File: config.mk
export PLATFORM = ihp-sg13g2
export DESIGN_NAME = branch_resolve_unit
export DESIGN_NICKNAME = d
export VERILOG_FILES = /design/src/rtl/branch_resolve_unit.sv
export SDC_FILE = /design/constraint.sdc
export NUM_CORES = 1
export LEC_CHECK = 0
export ABC_AREA = 1
export BUFFER_PORTS_ARGS = -buffer_cell sg13g2_buf_2
export CAP_MARGIN = 20
export CORE_MARGIN = 18
export CORE_UTILIZATION = 23
export CTS_BUF_LIST = sg13g2_buf_8
export CTS_CLUSTER_DIAMETER = 100
export DETAILED_ROUTE_END_ITERATION = 10
export GPL_TIMING_DRIVEN = 0
export REMOVE_ABC_BUFFERS = 1
export SYNTH_ARGS = -nofsm -noshare
export SYNTH_HDL_FRONTEND = slang
export SYNTH_SLANG_ARGS = --single-unit
export TNS_END_PERCENT = 5
File: constraint.sdc
create_clock -name clk -period 2.3 [get_ports clk]
set_input_delay 0.46 -clock clk [delete_from_list [all_inputs] [get_ports clk]]
set_output_delay 0.46 -clock clk [all_outputs]
set_load 0.005 [all_outputs]
File: src/rtl/branch_resolve_unit.sv
// Branch resolve unit: consumes the prediction queue head, compares it with the
// execute-stage outcome, and sequences fetch redirect plus pipeline flush on a mispredict.
module branch_resolve_unit #(
  parameter int DEPTH        = 3,
  parameter int FLUSH_CYCLES = 2,
  parameter int CNT_WIDTH    = 16,
  localparam int OCC_W       = $clog2(DEPTH + 1)
) (
  input  logic                 clk,
  input  logic                 rst_n,
  input  logic                 stall,
  input  logic                 pred_load,
  input  logic                 q_prediction,
  input  logic [15:0]          q_mispredict_address,
  input  logic                 br_valid,
  input  logic                 br_taken,
  output logic                 update_predictions,
  output logic                 correct_prediction,
  output logic                 redirect_valid,
  output logic [15:0]          redirect_pc,
  output logic                 flush,
  output logic [OCC_W-1:0]     occupancy,
  output logic [CNT_WIDTH-1:0] branch_count,
  output logic [CNT_WIDTH-1:0] mispredict_count,
  output logic                 underflow_err,
  output logic                 overflow_err
);

  typedef enum logic [1:0] {RUN, REDIRECT, FLUSH} state_t;

  localparam logic [OCC_W-1:0] OCC_MAX    = OCC_W'(DEPTH);
  localparam logic [3:0]       FLUSH_INIT = 4'(FLUSH_CYCLES);

  state_t                 r_state, w_state_nxt;
  logic [3:0]             r_flush_cnt, w_flush_cnt_nxt;
  logic [OCC_W-1:0]       r_occ, w_occ_nxt;
  logic [15:0]            r_redirect_pc;
  logic [CNT_WIDTH-1:0]   r_branch_cnt, r_mispredict_cnt;
  logic                   r_underflow, r_overflow;
  logic                   w_run, w_resolve, w_correct, w_mispredict;
  logic                   w_underflow, w_overflow;

  function automatic logic [CNT_WIDTH-1:0] sat_inc(input logic [CNT_WIDTH-1:0] v);
    return (&v) ? v : v + 1'b1;
  endfunction

  always_comb begin
    w_run        = rst_n & ~stall & (r_state == RUN);
    w_resolve    = w_run & br_valid & (r_occ != '0);
    w_correct    = w_resolve & (br_taken == q_prediction);
    w_mispredict = w_resolve & ~w_correct;
    // An empty-queue resolve is a protocol error, never a real branch
    w_underflow  = w_run & br_valid & (r_occ == '0);
    w_overflow   = w_run & pred_load & (r_occ == OCC_MAX) & ~w_correct;
  end

  always_comb begin
    w_state_nxt     = r_state;
    w_flush_cnt_nxt = r_flush_cnt;
    if (!stall) begin
      case (r_state)
        RUN: if (w_mispredict) w_state_nxt = REDIRECT;
        REDIRECT: begin
          w_state_nxt     = FLUSH;
          w_flush_cnt_nxt = FLUSH_INIT;
        end
        FLUSH: begin
          if (r_flush_cnt <= 4'd1) begin
            w_state_nxt     = RUN;
            w_flush_cnt_nxt = '0;
          end else begin
            w_flush_cnt_nxt = r_flush_cnt - 1'b1;
          end
        end
        default: w_state_nxt = RUN;
      endcase
    end
  end

  always_comb begin
    w_occ_nxt = r_occ;
    if (w_run) begin
      if (w_mispredict)                        w_occ_nxt = '0;
      else if (w_correct && !pred_load)        w_occ_nxt = r_occ - 1'b1;
      else if (!w_correct && pred_load && r_occ != OCC_MAX)
                                               w_occ_nxt = r_occ + 1'b1;
    end
  end

  always_ff @(posedge clk or negedge rst_n) begin
    if (!rst_n) begin
      r_state          <= RUN;
      r_flush_cnt      <= '0;
      r_occ            <= '0;
      r_redirect_pc    <= '0;
      r_branch_cnt     <= '0;
      r_mispredict_cnt <= '0;
      r_underflow      <= 1'b0;
      r_overflow       <= 1'b0;
    end else begin
      r_state     <= w_state_nxt;
      r_flush_cnt <= w_flush_cnt_nxt;
      r_occ       <= w_occ_nxt;
      if (w_mispredict) r_redirect_pc <= q_mispredict_address;
      if (w_resolve)    r_branch_cnt <= sat_inc(r_branch_cnt);
      if (w_mispredict) r_mispredict_cnt <= sat_inc(r_mispredict_cnt);
      if (w_underflow)  r_underflow <= 1'b1;
      if (w_overflow)   r_overflow  <= 1'b1;
    end
  end

  assign update_predictions = w_resolve;
  assign correct_prediction = w_correct;
  assign redirect_valid     = (r_state == REDIRECT);
  assign flush              = (r_state == REDIRECT) | (r_state == FLUSH);
  assign redirect_pc        = r_redirect_pc;
  assign occupancy          = r_occ;
  assign branch_count       = r_branch_cnt;
  assign mispredict_count   = r_mispredict_cnt;
  assign underflow_err      = r_underflow;
  assign overflow_err       = r_overflow;

endmodule

==> impl_metrics.ini, run 1 <==
[grt]
grt_overflow = 0
grt_usage_pct = 4.51
first_global_vias = 2555
grt_pass1_wl_mm = 18.0
antenna_found_initial = 0
grt_max_degree = 17

[power]
power_leakage_uw = 1.02
ir_drop_v = 0.00561
p_per_area_nw_per_um2 = 458

[route]
first_pass_iters = 4
wl_per_cell_um = 27.1
drc = 0
vias = 2416
wl_metal4_um = 259
drt-total-wl_mm = 11.5
viasPerCell = 5.70
drt_iter0_markers = 136
ant_nets = 0
wl_metal2_mm = 6.52
metal3WireLength_mm = 4.70

[timing]
final.setup.worst_slack_ns = 0.254
hold_ws_ns = 0.272
setup_violations = 0
rsz0062_at_grt = no
finalHoldViolations = 0
finalSetupTns_ns = 0
fin_worst_skew_ns = 0.00700
fmax_mhz = 489
drv_fanout = 1
fin_crit_sh_pct = 88.9
finalMaxSlewViolations = 0
slew_headroom_pct = 89.5
tightest_slew_ns = 0.264
period_minus_slack_ns = 2.05

[clock_network]
cts_made_buffers = 17
clock-sinks = 58
cts.clk_slew.worst_paths_ns = 0.03
root_buffer = buf_8
cts_tree = built
clk_latency_ns = 0.23
cts_max_level = 4
clock_path_buffers = 2
ctsHoldBuffers = 0

[placed_design]
dp_hpwl_mm = 8.91
place_congestion = 0.507
preCtsSetupSlack_ns = -1.17
io_buffers = 78

[yosys]
synth_xor_area_share_pct = 5.47
ys_seq_elements = 58
yosysWarnings = 1
synth_cell_types = 24
synth_compound_area_share_pct = 4.24
yosys.area_share.simple_pct = 26.4
syn_area_um2 = 5310
synth_comb_area_leader = simple AND/OR/NAND/NOR gates
synth_seq_area_share_pct = 53.5
syn_inst = 304
muxShareOfSynthArea_pct = 5.47
syn_avg_cell_area_um2 = 17.5

[worst_hold_path]
hp-class = flop to flop
min_to = r_flush_cnt[3]
hp-start = r_flush_cnt[3]
hold_path_depth = 2

[layout]
fin_nets = 443
diodes = 0
area_growth_pct = 23.9
layout_commonest_cell = buf_2
layout.cells.most_common_list = buf_2 (80), dfrbpq_1 (58), nand3_1 (50)
drive_above_1_share_pct = 32.5

[floorplanning]
taps = 0
die_h_um = 188
pin_count = 79
start_util_pct = 23.7
dieArea_um2 = 35300
num_rows = 39
die_w_um = 188
core_area_um2 = 22400

[setup_path]
rrSetupSlack_ns = 0.25
r2r_end = branch_count[7]
rr_startpoint = branch_count[0]
arrival_ns = 2.16
end_kind = flop
required_ns = 2.41
reg2regPathDepth = 11
worst_setup_path_start_kind = flop
cp_max_fo = 8
worstSetupPathType = flop to flop

[run_status]
failed_checks = max-fanout violations
outcome = finished with violations

[job]
cap_violations = 0
==> power breakdown <==
group / switching (uW) / internal [uW]
logic: 212 / 227
registers: 91.8 / 1630
clock network: 308 / 544
==> logic make-up after synthesis <==
family	Yosys count
buffers and inverters	33
xor gates and xnor gates	20
AOI/OAI and AO/OA	24
muxes	16
DFF	58
and+or+nand+nor	153
==> sequential cells by signal (all words and copies together), names as in the netlist <==
register	count
mispredict_count	16
r_flush_cnt	4
branch_count	16
underflow_err	1
r_state	2
redirect_pc	16
overflow_err	1
occupancy	2
==> cells in the mapped netlist <==
cell type | count | area, um2
dfrbpq_1 | 58 | 2840
nand3_1 | 50 | 454
nand2_1 | 34 | 247
nand2_2 | 28 | 305
inv_1 | 22 | 120
mux2_1 | 16 | 290
o21ai_1 | 13 | 118
nor2_1 | 12 | 87.1
xnor2_1 | 11 | 160
a21oi_1 | 9 | 81.6
nor2b_1 | 9 | 81.6
xor2_1 | 9 | 131
buf_4 | 5 | 72.6
nand4_1 | 5 | 54.4
nand2b_1 | 4 | 36.3
buf_1 | 3 | 21.8
nor2b_2 | 3 | 38.1
nor3_1 | 3 | 27.2
nor3_2 | 3 | 49.0
a21o_1 | 2 | 25.4
inv_4 | 2 | 21.8
buf_8 | 1 | 23.6
nand3b_1 | 1 | 12.7
nor4_1 | 1 | 10.9
==> metrics by stage <==
| step | instances | total power, uW | util (%) | cell area [um2] |
|---|---|---|---|---|
| floorplan | 295 | 1940 | - | 5190 |
| global placement | 373 | 2150 | 26.4 | 5900 |
| detailed placement | 402 | 2180 | 27.3 | 6110 |
| CTS | 425 | 3060 | 29.4 | 6580 |
| global route | 424 | 3160 | 29.4 | 6580 |
| finish | 424 | 3010 | 29.4 | 6580 |
==> metal layers <==
layer / up-vias / global-route usage [%] / share of wire, %
Metal5: - / 0 / 0
Metal4: 0 / 0 / 2.3
Metal3: 61 / 6.88 / 41
Metal2: 1061 / 11.7 / 57
Metal1: 1294 / - / -
==> worst max path at each step <==
stage                         from  slack (ns)  cells past startpoint             endpoint
2_1_floorplan  mispredict_count[0]        0.36                     14  mispredict_count[0]
6_report           branch_count[0]        0.25                     11      branch_count[7]
5_1_grt            branch_count[0]        0.03                     11      branch_count[0]
3_5_place_dp                 rst_n       -1.17                     19  mispredict_count[0]
4_1_cts                      rst_n        0.15                     17  mispredict_count[1]
3_3_place_gp                 rst_n       -0.90                     10  mispredict_count[0]
==> cell type report <==
cell class	instances	area, um2
clock buffers	17	401
clock inverters	6	32.7
fillers	1502	15800
inverters	24	142
multi-input cells	213	2220
flip-flops and latches	58	2840
repair buffers	106	943
==> what timing repair did <==
item	in CTS	in global routing
cloned	0	0
endpoints found under the setup margin	33	2
gates resized for setup	8	1
pin swaps	2	0
setup buffers	3	0
==> worst max-delay path, cell delays in order, from the launching register on <==
cell	delay (ns)
dfrbpq_1	0.23
nand2_2	0.10
nor3_2	0.18
nand4_1	0.28
nor3_2	0.22
nand4_1	0.25
nor2_1	0.13
nand3_1	0.14
nand2_2	0.06
buf_1	0.18
nand3_1	0.11
nand2_1	0.04
Power figures use the tool's default switching activity.
==> run 2, diff against run 1 <==
Settings changed: CORE_MARGIN 18 to 22.
==> run 2 against run 1 <==
Compared with the run above: the run still ends with max-fanout violations unresolved; combinational power about the same; register-to-register slack improved by 0.04 ns; clock power increased by 0.7%; global-route usage decreased by 0.22 points; fmax decreased by 4.5%; largest cell class unchanged; critical path type is now input port to output port; final area increased by 0.36%; critical path depth decreased by 1; final cell count increased by 0.71%; via count increased by 0.29%; clock-buffer cell count unchanged; clock skew decreased by 0.0039 ns; sequential cell count unchanged.
==> impl_metrics.ini, run 2 (synthesis gave the netlist of run 1 again) <==
[clock_network]
cts_max_level = 4
clock_path_buffers = 2
cts_tree = built
cts.clk_slew.worst_paths_ns = 0.03
clk_latency_ns = 0.23
clock-sinks = 58
cts_made_buffers = 17
root_buffer = buf_8
ctsHoldBuffers = 0

[route]
wl_per_cell_um = 27.6
drt-total-wl_mm = 11.8
ant_nets = 0
vias = 2423
wl_metal2_mm = 7.11
viasPerCell = 5.67
wl_metal4_um = 106
drc = 0
drt_iter0_markers = 130
first_pass_iters = 4
metal3WireLength_mm = 4.56

[placed_design]
dp_hpwl_mm = 9.21
place_congestion = 0.525
preCtsSetupSlack_ns = -1.15
io_buffers = 78

[setup_path]
rr_startpoint = mispredict_count[0]
critPathTopFamily = buffers and inverters
rrSetupSlack_ns = 0.29
path_buf_inv = 7
end_kind = output port
arrival_ns = 1.68
worstSetupPathType = input port to output port
cp_max_fo = 8
reg2regPathDepth = 16
cp.depth = 10
r2r_end = mispredict_count[0]
critical-path-max-stage-delay_ns = 0.19
slowest_stage = buf_1
required_ns = 1.84
path_cells = buf_2 > buf_4 > nand2_1 > nor3_2 > nand3_1 > buf_4 > inv_4 > buf_1 > buf_1 > buf_2
worst_setup_path_start_kind = input port

[job]
cap_violations = 0

[grt]
grt_pass1_wl_mm = 18.3
grt_util_metal3_pct = 6.27
grt_usage_pct = 4.28
first_global_vias = 2545
grt_use_metal4_pct = 0
metal2_usage_pct = 11.5
grt_overflow = 0
antenna_found_initial = 0
grt-busiest-layer = Metal2
grt_max_degree = 17

[timing]
setup_violations = 0
finalHoldViolations = 0
rsz0062_at_grt = no
slew_headroom_pct = 89.9
fin_crit_sh_pct = 93.1
final.setup.worst_slack_ns = 0.159
finalMaxSlewViolations = 0
drv_fanout = 1
fmax_mhz = 467
period_minus_slack_ns = 2.14
tightest_slew_ns = 0.253
fin_worst_skew_ns = 0.00310

[floorplanning]
start_util_pct = 23.1
pin_count = 79
core_area_um2 = 22900
num_rows = 40
die_h_um = 196
dieArea_um2 = 38400
die_w_um = 196
taps = 0

[worst_hold_path]
hp-start = r_flush_cnt[3]
min_to = r_flush_cnt[3]
hp-class = flop to flop
hold_path_depth = 2

[power]
p_per_area_nw_per_um2 = 458
p_seq_share_pct = 57.0
power_leakage_uw = 1.05
switching_power_uw = 621
swShare_pct = 20.5
ir_drop_v = 0.00207
clockPowerShare_pct = 28.4
p_comb_share_pct = 14.6
internal-power_uw = 2400

[layout]
diodes = 0
final_util_pct = 28.8
drive_above_1_share_pct = 32.6
fin_nets = 446
area_growth_pct = 24.3
layout.cells.most_common_list = buf_2 (81), dfrbpq_1 (58), nand3_1 (50)
layout_commonest_cell = buf_2

[run_status]
failed_checks = max-fanout violations
outcome = finished with violations
==> run 2: routing by layer <==
| metal | vias to the layer above | part of all wire (%) |
|---|---|---|
| Metal3 | 38 | 39 |
| Metal1 | 1299 | - |
| Metal2 | 1084 | 60 |
| Metal4 | 2 | 0.90 |
| Metal5 | - | 0.017 |
==> run 2: tightest hold or removal path: cells and delay by family (launching register included) <==
kind,cells,cell delay [ns]
AOI/OAI and AO/OA,1,0.03
DFF,1,0.18
buffers and inverters,1,0.03
==> run 2: final cells by class <==
class | instances | area [um2]
timing repair buffer | 109 | 967
fill | 1554 | 16300
multi-input combinational | 213 | 2220
clock inverter | 6 | 32.7
sequential | 58 | 2840
clock buffer | 17 | 401
inverter | 24 | 142
==> run 2: worst max-delay path by stage <==
stage                   startpoint             endpoint  slack (ns)
3_3_place_gp                 rst_n  mispredict_count[0]       -0.92
2_1_floorplan  mispredict_count[0]  mispredict_count[0]        0.36
5_1_grt                      rst_n   update_predictions        0.01
3_5_place_dp                 rst_n  mispredict_count[2]       -1.15
6_report                     rst_n   update_predictions        0.16
4_1_cts                      rst_n  mispredict_count[0]        0.02
==> run 2: what timing repair did <==
action,CTS,global route
gates resized for setup,8,2
setup buffers,2,3
setup endpoints to repair,33,13
endpoints found under the hold margin,0,0
pin swaps,1,0
==> run 2: power groups by stage <==
stage                     Combinational (uW)  Sequential, uW  Clock, uW
final                                    440            1720        859
after global routing                     500            1740        923
after CTS                                454            1730        880
after detailed placement                 449            1740          0
after global placement                   424            1730          0
after floorplan                          217            1720          0
==> run 2: per-stage QoR <==
stage	power, uW	instances	setup TNS (ns)	instance area (um2)	hold WS, ns
floorplan	1940	295	0	5190	0.246
global placement	2150	373	-29.46	5900	0.259
detailed placement	2180	402	-24.54	6110	0.270
CTS	3060	425	0	6580	0.279
global route	3170	427	0	6600	0.298
finish	3020	427	0	6600	0.274
==> run 3, diff against run 2 <==
Settings changed: CELL_PAD_IN_SITES_DETAIL_PLACEMENT set to 0, CELL_PAD_IN_SITES_GLOBAL_PLACEMENT set to 1, PLACE_DENSITY_LB_ADDON set to 0.1.
==> run 3 against run 2 <==
Compared with the run above: the run still ends with max-fanout violations unresolved; clock-buffer cell count stayed put; sequential power barely moved; combinational power is essentially flat; worst hold slack got worse by 0.0090 ns; final area is 0.88% higher; via count shrank 0.83%; non-clock buffer count grew 4; sequential share of layout area shrank 0.38 points; routed wire length increased by 4.4%; core utilization up 0.25 points; fmax increased by 1.1%.
==> impl_metrics.ini, run 3 (synthesis gave the netlist of run 1 again) <==
[clock_network]
ctsHoldBuffers = 0
clock-sinks = 58
cts_max_level = 4
clk_latency_ns = 0.23
root_buffer = buf_8
cts_made_buffers = 17
cts_tree = built
cts.clk_slew.worst_paths_ns = 0.03
clock_path_buffers = 2

[timing]
period_minus_slack_ns = 2.12
fin_crit_sh_pct = 92.1
finalHoldViolations = 0
tightest_slew_ns = 0.255
drv_fanout = 1
setup_violations = 0
finalMaxSlewViolations = 0
fin_worst_skew_ns = 0.00542
fmax_mhz = 472
slew_headroom_pct = 89.8

[setup_path]
worstSetupPathType = input port to output port
setup.worst_path.start = rst_n
end_kind = output port
arrival_ns = 1.66
worst_setup_path_start_kind = input port
path_buf_inv = 7
slowest_stage = buf_1
cp_max_fo = 8
critical-path-max-stage-delay_ns = 0.14
critPathTopFamily = buffers and inverters
rr_startpoint = branch_count[0]
path_cells = buf_2 > buf_1 > buf_8 > buf_4 > nand2_1 > nor3_2 > nand3_1 > buf_4 > buf_1 > nor2_1 > buf_2
required_ns = 1.84

[route]
drt-total-wl_mm = 12.3
drt_iter0_markers = 74
wl_metal2_mm = 6.73
wl_per_cell_um = 28.5
viasPerCell = 5.58
drc = 0
routed.top_layer = Metal4
ant_nets = 0
wl_metal4_um = 40
vias = 2403
first_pass_iters = 4
metal3WireLength_mm = 5.52

[floorplanning]
taps = 0
core_area_um2 = 22900
die_h_um = 196
num_rows = 40
start_util_pct = 23.1
dieArea_um2 = 38400
pin_count = 79
die_w_um = 196

[layout]
fillers = 1575
drive_above_1_share_pct = 33.4
fin_nets = 450
layout_commonest_cell = buf_2
final_util_pct = 29.0
diodes = 0
final_cell_area_um2 = 6660
layout.cells.most_common_list = buf_2 (84), dfrbpq_1 (58), nand3_1 (50)
area_growth_pct = 25.4

[run_status]
outcome = finished with violations
failed_checks = max-fanout violations

[grt]
first_global_vias = 2644
grt_max_degree = 17
grt_usage_pct = 4.45
grt_pass1_wl_mm = 18.7
grt_overflow = 0
antenna_found_initial = 0

[job]
cap_violations = 0

[worst_hold_path]
hp-class = flop to flop
hp-start = r_flush_cnt[3]

[placed_design]
dp_hpwl_mm = 9.29
place_area_um2 = 6100
place_congestion = 0.526
io_buffers = 78

[power]
ir_drop_v = 0.00354
p_per_area_nw_per_um2 = 455
power_leakage_uw = 1.05
-- run 3: changes by cell type in the layout (fill, tap and decap cells not counted) --
cell	delta
buf_1	-1
buf_8	+1
buf_4	+1
buf_2	+3
-- run 3: final cells by class --
class / count / area (um2) / area share, %
multi-input cells: 213 / 2220 / 33.3
repair buffers: 113 / 1030 / 15.4
clock buffers: 17 / 401 / 6.02
inverters: 24 / 142 / 2.13
flip-flops and latches: 58 / 2840 / 42.7
clock inverters: 6 / 32.7 / 0.491
-- run 3: worst min-delay path: stages, from the launching register on --
cell,delay (ns)
dfrbpq_1,0.17
inv_1,0.03
a21oi_1,0.03
-- run 3: metal layers --
metal	global-route usage [%]	vias to the layer above
Metal1	-	1309
Metal2	10.9	1088
Metal3	7.30	6
Metal4	0	0
Metal5	0	-
-- run 3: where the power goes --
| group | internal (uW) | switching, uW | total (uW) |
|---|---|---|---|
| sequential | 1630 | 96.0 | 1730 |
| combinational | 230 | 211 | 440 |
| clock | 544 | 318 | 863 |
-- run 3: repair_timing --
action                     4_1_cts  5_1_grt
pin swaps                        1        3
resized for setup                9        7
setup endpoints to repair       42       25
setup buffers                    2        6
-- run 3: final timing paths --
check	to	slack, ns	cells after the start
min in group asynchronous	redirect_pc[8]	0.66	3
setup / recovery	correct_prediction	0.18	11
hold reg to reg	r_flush_cnt[3]	0.26	2
max in group asynchronous	mispredict_count[3]	1.26	4
setup reg to reg	branch_count[1]	0.22	14
hold / removal	r_flush_cnt[3]	0.26	2
-- run 3: through the flow --
step | total power [uW] | setup WS [ns] | cells | hold WS [ns] | TNS, ns
2_1_floorplan | 1940 | 0.361 | 295 | 0.246 | 0
3_3_place_gp | 2170 | -1.13 | 373 | 0.259 | -38.15
3_5_place_dp | 2180 | -0.908 | 401 | 0.257 | -23.56
4_1_cts | 3070 | 0.0267 | 426 | 0.267 | 0
5_1_grt | 3180 | -0.0100 | 431 | 0.291 | -0.0100
6_report | 3030 | 0.182 | 431 | 0.265 | 0
